--- src/rtl/traffic_phase_ctrl.sv ---
// rtl/traffic_phase_ctrl.sv - round-robin multi-approach signal sequencer with flash override
// Pedestrian walk phase and request latch are built only when TRAFFIC_PED_EN is defined.
module traffic_phase_ctrl #(
    parameter int NUM_DIR    = 2,
    parameter int GREEN_CYC  = 20,
    parameter int YELLOW_CYC = 4,
    parameter int ALLRED_CYC = 2,
    parameter int WALK_CYC   = 10,
    parameter int FLASH_HALF = 8,
    parameter int CNT_W      = 8
) (
    input  logic                       clk,
    input  logic                       rst_n,
    input  logic                       en,
    input  logic                       flash_req,
    input  logic                       ped_req,
    output logic [NUM_DIR-1:0]         red,
    output logic [NUM_DIR-1:0]         yellow,
    output logic [NUM_DIR-1:0]         green,
    output logic                       walk,
    output logic                       ped_ack,
    output logic [$clog2(NUM_DIR)-1:0] active_dir
);
    localparam int DW = $clog2(NUM_DIR);

    typedef enum logic [2:0] {S_ALLRED, S_GREEN, S_YELLOW, S_WALK, S_FLASH} state_t;

    state_t             state, state_d;
    logic [CNT_W-1:0]   timer, timer_d;
    logic [DW-1:0]      dir_d, next_dir, next_dir_d;
    logic               flash_on, flash_on_d;
    logic               ped_go;
    logic [NUM_DIR-1:0] hot, red_d, yellow_d, green_d;

    always_ff @(posedge clk or negedge rst_n) begin
        if (!rst_n) begin
            state      <= S_ALLRED;
            timer      <= CNT_W'(ALLRED_CYC - 1);
            active_dir <= '0;
            next_dir   <= '0;
            flash_on   <= 1'b0;
            red        <= '1;
            yellow     <= '0;
            green      <= '0;
        end else begin
            state      <= state_d;
            timer      <= timer_d;
            active_dir <= dir_d;
            next_dir   <= next_dir_d;
            flash_on   <= flash_on_d;
            red        <= red_d;
            yellow     <= yellow_d;
            green      <= green_d;
        end
    end

    // Flash entry bypasses en; everything else advances only on enabled cycles.
    always_comb begin
        state_d    = state;
        timer_d    = timer;
        dir_d      = active_dir;
        next_dir_d = next_dir;
        flash_on_d = flash_on;
        if (flash_req) begin
            if (state != S_FLASH) begin
                state_d    = S_FLASH;
                timer_d    = CNT_W'(FLASH_HALF - 1);
                flash_on_d = 1'b1;
            end else if (en) begin
                if (timer == '0) begin
                    timer_d    = CNT_W'(FLASH_HALF - 1);
                    flash_on_d = ~flash_on;
                end else begin
                    timer_d = timer - CNT_W'(1);
                end
            end
        end else if (en) begin
            if (state == S_FLASH) begin
                state_d    = S_ALLRED;
                timer_d    = CNT_W'(ALLRED_CYC - 1);
                next_dir_d = '0;
            end else if (timer != '0) begin
                timer_d = timer - CNT_W'(1);
            end else begin
                case (state)
                    S_ALLRED: begin
                        if (ped_go) begin
                            state_d = S_WALK;
                            timer_d = CNT_W'(WALK_CYC - 1);
                        end else begin
                            state_d = S_GREEN;
                            timer_d = CNT_W'(GREEN_CYC - 1);
                            dir_d   = next_dir;
                        end
                    end
                    S_GREEN: begin
                        state_d = S_YELLOW;
                        timer_d = CNT_W'(YELLOW_CYC - 1);
                    end
                    S_YELLOW: begin
                        state_d    = S_ALLRED;
                        timer_d    = CNT_W'(ALLRED_CYC - 1);
                        next_dir_d = (active_dir == DW'(NUM_DIR - 1)) ? '0 : active_dir + DW'(1);
                    end
                    default: begin
                        state_d = S_ALLRED;
                        timer_d = CNT_W'(ALLRED_CYC - 1);
                    end
                endcase
            end
        end
    end

    // Lamps are decoded from the next state so they register on the same edge.
    always_comb begin
        hot      = {{(NUM_DIR-1){1'b0}}, 1'b1} << dir_d;
        red_d    = '1;
        yellow_d = '0;
        green_d  = '0;
        case (state_d)
            S_GREEN: begin
                green_d = hot;
                red_d   = ~hot;
            end
            S_YELLOW: begin
                yellow_d = hot;
                red_d    = ~hot;
            end
            S_FLASH: red_d = {NUM_DIR{flash_on_d}};
            default: red_d = '1;
        endcase
    end

`ifdef TRAFFIC_PED_EN
    logic ped_pending, ped_pending_d, walk_entry;

    assign ped_go        = ped_pending;
    assign walk_entry    = (state_d == S_WALK) && (state != S_WALK);
    assign ped_pending_d = (ped_pending & ~walk_entry) | ped_req;

    always_ff @(posedge clk or negedge rst_n) begin
        if (!rst_n) begin
            ped_pending <= 1'b0;
            walk        <= 1'b0;
            ped_ack     <= 1'b0;
        end else begin
            ped_pending <= ped_pending_d;
            walk        <= (state_d == S_WALK);
            ped_ack     <= walk_entry;
        end
    end
`else
    logic unused_ped_req;

    assign unused_ped_req = ped_req;
    assign ped_go         = 1'b0;
    assign walk           = 1'b0;
    assign ped_ack        = 1'b0;
`endif
endmodule

--- config.mk ---
export PLATFORM = asap7
export DESIGN_NAME = traffic_phase_ctrl
export DESIGN_NICKNAME = d
export VERILOG_FILES = /design/src/rtl/traffic_phase_ctrl.sv
export SDC_FILE = /design/constraint.sdc
export NUM_CORES = 1
export LEC_CHECK = 0
export BUFFER_PORTS_ARGS = -buffer_cell BUFx2_ASAP7_75t_R
export CAP_MARGIN = 15
export CELL_PAD_IN_SITES_DETAIL_PLACEMENT = 0
export CELL_PAD_IN_SITES_GLOBAL_PLACEMENT = 2
export CORE_UTILIZATION = 39
export CORNER = BC
export DETAILED_ROUTE_END_ITERATION = 8
export PLACE_DENSITY_LB_ADDON = 0.1
export SLEW_MARGIN = 10
export SYNTH_ARGS = -nofsm -noshare
export SYNTH_HDL_FRONTEND = slang
export SYNTH_SLANG_ARGS = --single-unit
--- constraint.sdc ---
# times in ps, capacitances in fF
create_clock -name clk -period 280 [get_ports clk]
set_input_delay 28 -clock clk [delete_from_list [all_inputs] [get_ports clk]]
set_output_delay 28 -clock clk [all_outputs]
set_load 1 [all_outputs]
==> out/qor_table.md, run 1 <==
| Item | Value |
| --- | --- |
| Per-cell routed wire length | 1.54 um |
| Most Frequent Cell on Critical Path | AND5x2 |
| Hold violation count in the final report | 0 |
| Filler Cell Count | 267 |
| Delay of the slowest critical-path stage | 61 ps |
| Top delay family on crit path | simple AND/OR/NAND/NOR gates |
| Avg Inst Size Synth | 0.141 um^2 |
| Power dissipated by switching net loads | 120 uW |
| RSZ-0062 raised after global routing | no |
| Vias | 1236 |
| Total of flip-flops plus latches after synthesis | 20 |
| Critical Path, Cell by Cell | AND5x2, NAND3x2, OR5x1, AO21x2, INVx4, AND5x2 |
| Internal power of the cells | 197 uW |
| Post-synthesis async set-or-reset flop share | 100% |
| Post-detail-place hpwl | 238 um |
| Rows | 25 |
| Starting utilization of the core area | 39.9% |
| Number of distinct library cell variants in the gate-level netlist after synthesis | 30 |
| Tot GR Track Use | 5.48% |
| Endpoint of the worst register-to-register path | green[1] |
| Area growth from synthesis to final layout | 16.3% |
| Later-pin clock latency in the skew report | 35 ps |
| Via count of the first global-routing pass | 1147 |
| H-tree levels | 1 |
| TritonCTS clock tree | built |
| Startpoint types | flip-flop |
| Post-route clock period utilization | 80.0% |
| Final cell utilization of the core | 46.4% |
| Die Wd | 8.86 um |
| RD Place Congestion | 0.498 |
| Number of clock sinks | 20 |
| Source of the worst hold timing path | flash_req |
| Number of placed I/O pins | 14 |
| Maximum number of buffers from clock root to sink | 2 |
| Number of nets at the end of the flow | 164 |
| Kind of capture point of the worst setup path | flip-flop |
| Antenna diodes | 0 |
| Most used standard cell by instance count after synthesis | DFFASRHQNx1 |
| Top cell type by total area after synthesis | DFFASRHQNx1 |
| DRT antenna net count | 0 |
| Fmax | 4.47 GHz |
| Worst EP required | 302 ps |
| Number of cell instances on the worst register-to-register path | 6 |
| Total negative slack for setup checks | 0 ps |
| Top_reg_cell synth | DFFASRHQNx1 |
| Total global routing overflow | 0 |
| Gate count of the mapped netlist | 130 |
| Class of the most critical hold timing path | primary input to flip-flop |
| Via density per instance | 5.94 |
| Largest cells by area after synthesis | DFFASRHQNx1 (41%), AO21x1 (5.7%), OA21x2 (5.6%), XNOR2x2 (4.4%), INVx1 (4.1%) |
| Highest net fanout along the worst path | 6 |
| Root Buffer | BUFx2 |
| Transition at the pin with the smallest max-transition slack | 68.8 ps |
| Crit path buffers/inverters | 1 |
| Pins Over Slew Limit | 0 |
| Leading post-synthesis cells by instance count | DFFASRHQNx1 (20), INVx1 (17), AO21x1 (12), OA21x2 (10), AND2x2 (8) |
| Clock network power share | 20.7% |
| Number of iterations in the first detailed-routing pass | 4 |
| Sequential Power Share | 39.7% |
| Sequential cell area fraction in the yosys report | 41.3% |
| Die Y-Extent | 8.86 um |
| Largest net degree at the start of global routing | 21 |
| Die Footprint | 78.4 um^2 |
| CTS clock-pin slew for the worst setup and hold paths | 27 ps |
| Combinational Power Share | 39.6% |
| Total power divided by cell area | 14800 mW/mm^2 |
| Crit Reg-Reg Startpoint | timer[6] |
| Share of post-route cells with drive strength above 1 | 29.7% |
| Power, Total | 317 uW |
| Endpoint arrival time on the critical path | 245 ps |
| Initial detailed-routing violation count | 18 |
| Leak | 0.0107 uW |
| First-pass GRT wire length | 540 um |
| Cell area after technology mapping | 18.3 um^2 |
| Fraction of post-synthesis cell area in the top cell type by area | 41.3% |
| Type of the setup path with the least slack | flip-flop to flip-flop |
| Skew final | 3.74 ps |
| Remaining DRCs | 0 |
| Minimum period implied by the final worst setup slack | 224 ps |
| Total clock buffers created by CTS | 3 |
| Max-Slew Margin vs Limit | 78.5% |
| Area inside the core boundary | 45.9 um^2 |
| Hold Path Cell Cnt | 2 |
| Synthesis Warnings | 1 |
| Worst-path cell with the longest stage delay | DFFASRHQNx1 |
| IR drop worst, VDD | 2.95 mV |
| Total setup violations reported at the end of the flow | 0 |
| R2R Setup Slk | 56 ps |
| Outcome | finished clean |
| Number of max-cap violations | 0 |
| Final wirelength | 321 um |
| Switching part of the total | 37.8% |
| Number of buffers added on ports | 10 |
| Post-CTS setup buffer count | 0 |
| Hold worst-path end | state[2] |
## how the worst max path moves through the flow
| stage | depth (start not counted) | startpoint | end | slack (ps) |
|---|---|---|---|---|
| after floorplan | 6 | timer[5] | green[1] | 72 |
| after global placement | 6 | timer[5] | green[1] | 62 |
| after detailed placement | 6 | timer[5] | green[1] | 61 |
| after CTS | 6 | timer[5] | green[1] | 56 |
| after global routing | 6 | timer[5] | green[1] | 52 |
| final | 6 | timer[6] | green[1] | 56 |
## registers in the layout, summed over array words and instances (netlist names)
register,flops
timer,8
green,2
red,2
state,3
next_dir,1
yellow,2
active_dir,1
flash_on,1
## worst register-to-register path: stages, from the launching register on
cell         delay [ps]
DFFASRHQNx1          61
AND5x2               38
NAND3x2              13
OR5x1                35
AO21x2               24
INVx4                10
AND5x2               29
## power groups by stage
stage / Sequential (uW) / Combinational [uW] / Clock (uW)
floorplan: 124 / 112 / 0
global placement: 129 / 125 / 0
detailed placement: 129 / 125 / 0
CTS: 126 / 126 / 66.6
global route: 128 / 132 / 68.7
finish: 126 / 125 / 65.4
## final cells by class
class,count,area [um^2],share of cell area [%]
clock buffers,4,0.394,1.85
flip-flops and latches,20,7.58,35.5
multi-input cells,82,9.21,43.2
tie cells,22,0.962,4.51
repair buffers,12,0.889,4.17
inverters,18,0.831,3.90
well taps,50,1.46,6.84
## cell usage in the layout (no fill, tap or decap)
cell         instances
AOI21x1              1
NAND3x2              1
AND4x1               7
NAND2x1              5
DFFASRHQNx1         20
OR2x2                1
AND3x4               2
AND3x1               5
AND5x2               2
TIELOx1              2
NOR2x1               4
NOR3x1               1
AND2x2               8
NAND3x1              1
AO21x1              12
OR4x1                1
BUFx2               14
OR3x1                7
OR5x1                1
TIEHIx1             20
AO21x2               1
OAI22x1              1
BUFx3                1
INVx1               17
AO32x1               2
AND5x1               2
INVx4                1
BUFx8                1
AOI211x1             2
OA21x2              10
XNOR2x2              5
## through the flow
| step | setup slack (ps) | hold slack (ps) | cell area [um^2] | instances |
|---|---|---|---|---|
| 6_report | 56.1 | 9.82 | 21.3 | 208 |
| 5_1_grt | 51.6 | 8.96 | 21.3 | 208 |
| 4_1_cts | 56.2 | 8.28 | 21.3 | 208 |
| 3_5_place_dp | 61.4 | 39.3 | 20.9 | 203 |
| 3_3_place_gp | 61.9 | 39.4 | 20.9 | 203 |
| 2_1_floorplan | 71.6 | 2.21 | 19.2 | 150 |
## routing by layer
layer  up-vias  wire length (um)  GRT usage [%]
M7           -                 0              0
M6           0                 0              0
M5           0                 5           1.55
M4           8                26           1.64
M3          50               152           9.92
M2         700               136           13.7
M1         478                 -              -
## what timing repair did
| item | 4_1_cts | 5_1_grt |
|---|---|---|
| hold buffers | 1 | 0 |
| endpoints found under the hold margin | 10 | 0 |
| setup endpoints to repair | 0 | 0 |
| gates resized for setup | 0 | 0 |
## cell families after synthesis
group	Yosys count	share of synthesized area [%]
other	2	0.477
AOI/OAI and AO/OA	29	16.5
and+or+nand+nor	48	29.4
xor gates and xnor gates	5	4.37
buffers and inverters	26	7.95
DFF	20	41.3
Power figures use the tool's default switching activity.
==> run 2: changes to the inputs <==
==> constraint.sdc (replaced) <==
# times in ps, capacitances in fF
create_clock -name clk -period 210 [get_ports clk]
set_input_delay 21 -clock clk [delete_from_list [all_inputs] [get_ports clk]]
set_output_delay 21 -clock clk [all_outputs]
set_load 1 [all_outputs]
==> out/qor_table.md, run 2 (synthesis gave the netlist of run 1 again) <==
| Item | Value | Delta |
| --- | --- | --- |
| Class of the most critical hold timing path | primary input to flip-flop |  |
| IR drop worst, VDD | 2.99 mV | +1.5% |
| DRT antenna net count | 0 | unchanged |
| Via density per instance | 5.76 | -3.1% |
| TritonCTS clock tree | built |  |
| Worst-path cell with the longest stage delay | DFFASRHQNx1 |  |
| Total setup violations reported at the end of the flow | 0 | unchanged |
| Number of nets at the end of the flow | 177 | +7.9% |
| Rows | 25 | unchanged |
| Post-detail-place hpwl | 253 um | +6.4% |
| CTS clock-pin slew for the worst setup and hold paths | 26 ps | -2 ps |
| Post-cts resize count | 0 | unchanged |
| Number of max-cap violations | 0 | unchanged |
| Remaining DRCs | 0 | unchanged |
| Sequential Power Share | 35.1% | -4.6 points |
| Crit path buffers/inverters | 1 | unchanged |
| Worst EP required | 232 ps | -69 ps |
| Via count of the first global-routing pass | 1200 | +4.6% |
| Die Y-Extent | 8.86 um | unchanged |
| Hold violation count in the final report | 0 | unchanged |
| Register ranked first by flip-flop count | timer |  |
| Delay of the slowest critical-path stage | 48 ps | -13 ps |
| H-tree levels | 1 | unchanged |
| Number of buffers added on ports | 10 | unchanged |
| Fmax | 4.93 GHz | +10% |
| Die Footprint | 78.4 um^2 | unchanged |
| RD Place Congestion | 0.497 | -0.26% |
| Die Wd | 8.86 um | unchanged |
| Skew final | 2.87 ps | -0.865 ps |
| Flip-flop count of the largest register, all copies and words added | 8 | unchanged |
| Top delay family on crit path | simple AND/OR/NAND/NOR gates |  |
| Share of post-route cells with drive strength above 1 | 35.1% | +5.3 points |
| Total power divided by cell area | 19700 mW/mm^2 | +33% |
| Transition at the pin with the smallest max-transition slack | 69.4 ps | +0.535 ps |
| First-pass GRT wire length | 536 um | -0.74% |
| Area growth from synthesis to final layout | 22.5% |  |
| Total negative slack for setup checks | 0 ps | unchanged |
| Internal power of the cells | 280 uW | +42% |
| Later-pin clock latency in the skew report | 35 ps | about the same |
| Number of placed I/O pins | 14 | unchanged |
| Endpoint arrival time on the critical path | 225 ps | -20 ps |
| Max-Slew Margin vs Limit | 78.3% | -0.17 points |
| Critical Path, Cell by Cell | AND5x2, NAND3x2, OR5x1, AO21x2, INVx4, AND5x2 |  |
| Antenna diodes | 0 | unchanged |
| RSZ-0062 raised after global routing | no |  |
| Most frequent cells in the layout | DFFASRHQNx1 (20), TIEHIx1 (20), INVx1 (17) |  |
| Initial detailed-routing violation count | 19 | +1 |
| Largest net degree at the start of global routing | 21 | unchanged |
| Type of the setup path with the least slack | flip-flop to flip-flop |  |
| Startpoint types | flip-flop |  |
| Starting utilization of the core area | 39.9% | unchanged |
| Vias | 1272 | +2.9% |
| Switching part of the total | 36.7% | -1.1 points |
| Setup slack after placement | 11.0 ps | -50.3 ps |
| Power dissipated by switching net loads | 162 uW | +36% |
| Kind of capture point of the worst setup path | flip-flop |  |
| Tot GR Track Use | 5.39% | -0.088 points |
| Largest registers in the final layout | timer: 8 flops, state: 3 flops |  |
| Outcome | finished clean |  |
| Area inside the core boundary | 45.9 um^2 | unchanged |
| Highest net fanout along the worst path | 4 | -2 |
| Most Frequent Cell on Critical Path | AND5x2 |  |
| Leak | 0.0122 uW | +14% |
| Number of clock sinks | 20 | unchanged |
| Combinational Power Share | 45.7% | +6.1 points |
| Number of iterations in the first detailed-routing pass | 2 | -2 |
| Minimum period implied by the final worst setup slack | 203 ps | -20.9 ps |
| Final wirelength | 319 um | -0.62% |
| Maximum number of buffers from clock root to sink | 2 | unchanged |
| Total global routing overflow | 0 | unchanged |
| Final setup margin | 6.96 ps | -49.1 ps |
| Clock network power share | 19.2% | -1.5 points |
| Total clock buffers created by CTS | 3 | unchanged |
| Pins Over Slew Limit | 0 | unchanged |
| Root Buffer | BUFx2 |  |
| Post-route clock period utilization | 96.7% | +17 points |
| Per-cell routed wire length | 1.44 um | -6.5% |
==> run 2: changes by cell type in the layout (fill, tap and decap cells not counted) <==
cell	change
BUFx3	+13
==> run 2: final timing paths <==
kind | slack (ps) | cells after the start | end | from
max | 7 | 6 | green[1] | timer[5]
min in group asynchronous | 4 | 2 | yellow[1] | rst_n
max in group asynchronous | 171 | 2 | timer[0] | rst_n
min | 2 | 2 | state[2] | flash_req
min reg2reg | 50 | 2 | timer[7] | timer[7]
max reg2reg | 7 | 6 | green[1] | timer[5]
==> run 2: final cells by class <==
type                            instances  area (um^2)
Clock buffer                            4        0.394
Fill cell                             263         23.5
Inverter                               18        0.831
Multi-Input combinational cell         82         9.21
Sequential cell                        20         7.58
Tap cell                               50         1.46
Tie cell                               22        0.962
Timing Repair Buffer                   25         2.03
==> run 2: what timing repair did <==
action | in CTS | in global routing
setup buffers | 0 | 0
hold buffers | 1 | 0
hold endpoints to repair | 17 | 0
==> run 2: per-stage QoR <==
stage	hold slack, ps	instance area, um^2	util (%)	total power (uW)	cells
global route	1.80	22.5	48.9	460	221
global placement	31.8	22.0	47.9	361	216
floorplan	-4.79	19.2	-	315	150
CTS	1.92	22.5	48.9	447	221
detailed placement	32.2	22.0	47.9	362	216
finish	2.12	22.5	48.9	443	221
==> run 2: per-layer routing <==
layer	vias up	track usage, %	wire length [um]
M1	504	-	-
M2	709	13.0	142
M3	51	10.2	152
M4	8	1.64	20
M5	0	1.33	3
M6	0	0	0
M7	-	0	0
==> run 2: power by group through the flow <==
stage | Clock (uW) | Sequential (uW) | Combinational, uW
floorplan | 0 | 165 | 149
global placement | 0 | 159 | 202
detailed placement | 0 | 159 | 202
CTS | 88.2 | 156 | 203
global route | 92.0 | 157 | 211
finish | 85.1 | 155 | 202
==> run 3: changes to the inputs <==
--- a/config.mk
+++ b/config.mk
@@ -13,6 +13,7 @@
 export CORNER = BC
 export DETAILED_ROUTE_END_ITERATION = 8
 export PLACE_DENSITY_LB_ADDON = 0.1
+export SETUP_SLACK_MARGIN = 15.0
 export SLEW_MARGIN = 10
 export SYNTH_ARGS = -nofsm -noshare
 export SYNTH_HDL_FRONTEND = slang
==> out/qor_table.md, run 3 (synthesis gave the netlist of run 1 again) <==
| Item | Value | Delta |
| --- | --- | --- |
| Rows | 25 | unchanged |
| Tot GR Track Use | 5.47% | +0.078 points |
| Remaining DRCs | 0 | unchanged |
| Number of placed I/O pins | 14 | unchanged |
| Share of post-route cells with drive strength above 1 | 36.4% | +1.3 points |
| Total power divided by cell area | 19000 mW/mm^2 | -3.5% |
| Power, Total | 432 uW | -2.4% |
| IR drop worst, VDD | 4.01 mV | +34% |
| Via count of the first global-routing pass | 1180 | -1.7% |
| Antenna diodes | 0 | unchanged |
| Later-pin clock latency in the skew report | 35 ps | about the same |
| Pins Over Slew Limit | 0 | unchanged |
| Outcome | finished clean |  |
| Number of max-cap violations | 0 | unchanged |
| Final cell utilization of the core | 49.4% | +0.51 points |
| Max-Slew Margin vs Limit | 78.6% | +0.24 points |
| Number of iterations in the first detailed-routing pass | 3 | +1 |
| DRT antenna net count | 0 | unchanged |
| Die Wd | 8.86 um | unchanged |
| Number of nets at the end of the flow | 179 | +1.1% |
| Area growth from synthesis to final layout | 23.8% |  |
| First-pass GRT wire length | 547 um | +2.1% |
| Type of the setup path with the least slack | flip-flop to flip-flop |  |
| Via density per instance | 5.70 | -0.97% |
| Largest net degree at the start of global routing | 21 | unchanged |
| Fmax | 5.14 GHz | +4.5% |
| CTS clock-pin slew for the worst setup and hold paths | 28 ps | +3 ps |
| Root Buffer | BUFx2 |  |
| Total global routing overflow | 0 | unchanged |
| Post-detail-place hpwl | 252 um | -0.40% |
| Vias | 1271 | -0.079% |
| RD Place Congestion | 0.503 | +1.1% |
| Transition at the pin with the smallest max-transition slack | 68.6 ps | -0.753 ps |
| Starting utilization of the core area | 39.9% | unchanged |
| Area taken by flip-flops and latches | 7.58 um^2 | unchanged |
| Largest registers in the final layout | timer: 8 flops, state: 3 flops |  |
| Per-cell routed wire length | 1.50 um | +3.8% |
| Number of buffers added on ports | 10 | unchanged |
| Die Y-Extent | 8.86 um | unchanged |
| Startpoint types | flip-flop |  |
| Leak | 0.0125 uW | +2.4% |
| Filler Cell Count | 283 | +7.6% |
| Total negative slack for setup checks | 0 ps | unchanged |
| Total setup violations reported at the end of the flow | 0 | unchanged |
| Area inside the core boundary | 45.9 um^2 | unchanged |
| Flip-flop count of the largest register, all copies and words added | 8 | unchanged |
| TritonCTS clock tree | built |  |
| Maximum number of buffers from clock root to sink | 2 | unchanged |
| Most frequent cells in the layout | DFFASRHQNx1 (20), TIEHIx1 (20), INVx1 (17) |  |
| Minimum period implied by the final worst setup slack | 194 ps | -8.66 ps |
| Skew final | 2.92 ps | +0.0539 ps |
| RSZ-0062 raised after global routing | yes |  |
| Number of clock sinks | 20 | unchanged |
| Class of the most critical hold timing path | primary input to asynchronous set/reset pin |  |
| Highest net fanout along the worst path | 4 | unchanged |
| Kind of capture point of the worst setup path | flip-flop |  |
| Area used by multi-input combinational logic | 9.39 um^2 | +1.9% |
| Hold violation count in the final report | 0 | unchanged |
| Final wirelength | 334 um | +4.7% |
| H-tree levels | 1 | unchanged |
| Initial detailed-routing violation count | 18 | -1 |
| Total clock buffers created by CTS | 3 | unchanged |
| Die Footprint | 78.4 um^2 | unchanged |
| Register ranked first by flip-flop count | timer |  |
| Worst EP required | 233 ps | about the same |
| Endpoint arrival time on the critical path | 218 ps | -8 ps |
| Post-route clock period utilization | 92.6% | -4.1 points |
run 3: cell count changes in the layout (fill, tap and decap cells not counted):
cell,change
AND5x1,-1
BUFx2,+1
AND5x2,+1
INVx3,+1
BUFx3,+1
BUFx8,-1
run 3: per-stage QoR:
| stage | setup slack (ps) | hold slack [ps] | instances | area (um^2) |
|---|---|---|---|---|
| after floorplan | 8.25 | -4.79 | 150 | 19.2 |
| after global placement | 12.9 | 32.1 | 212 | 21.7 |
| after detailed placement | 13.3 | 32.3 | 212 | 21.7 |
| after CTS | 15.1 | 0.855 | 219 | 22.4 |
| after global routing | 13.4 | 0.841 | 223 | 22.7 |
| final | 15.6 | 0.855 | 223 | 22.7 |
run 3: final timing paths:
kind,start,end,slack [ps],cells after the start
min reg2reg,next_dir,next_dir,56,2
min,rst_n,yellow[1],0.9,2
max,timer[7],green[0],16,5
max reg2reg,timer[7],green[0],16,5
max in group asynchronous,rst_n,timer[0],172,2
min in group clk,flash_req,state[2],13,3
run 3: what timing repair did:
action / 4_1_cts / 5_1_grt
endpoints found under the hold margin: 20 / 0
hold buffers: 2 / 0
setup buffers: 1 / 4
endpoints found under the setup margin: 2 / 3
pin swaps: 3 / 0
gates resized for setup: 1 / 0
run 3: report_power, final:
group          leakage (uW)  switching (uW)  internal (uW)
sequential          0.00221            20.1            138
clock              0.000179            48.9           22.3
combinational        0.0101             100            102
run 3: metal layers:
layer | vias to the layer above | wire, um | global-route usage [%]
M1 | 508 | - | -
M3 | 43 | 163 | 10.7
M6 | 0 | 0 | 0
M4 | 8 | 23 | 1.59
M5 | 0 | 5 | 1.50
M2 | 712 | 141 | 12.9
M7 | - | 0 | 0
run 3: cell type report:
type	instances	area share, %
clock buffers	3	0.963
well taps	50	6.42
multi-input cells	82	41.4
inverters	18	3.66
flip-flops and latches	20	33.4
clock inverters	1	0.321
repair buffers	27	9.63
tie cells	22	4.24
run 3: worst max-delay path: stages (launching register included):
cell	delay, ps
DFFASRHQNx1	52
AND5x2	38
AND3x4	23
AND5x2	22
AO21x2	19
AND5x1	28
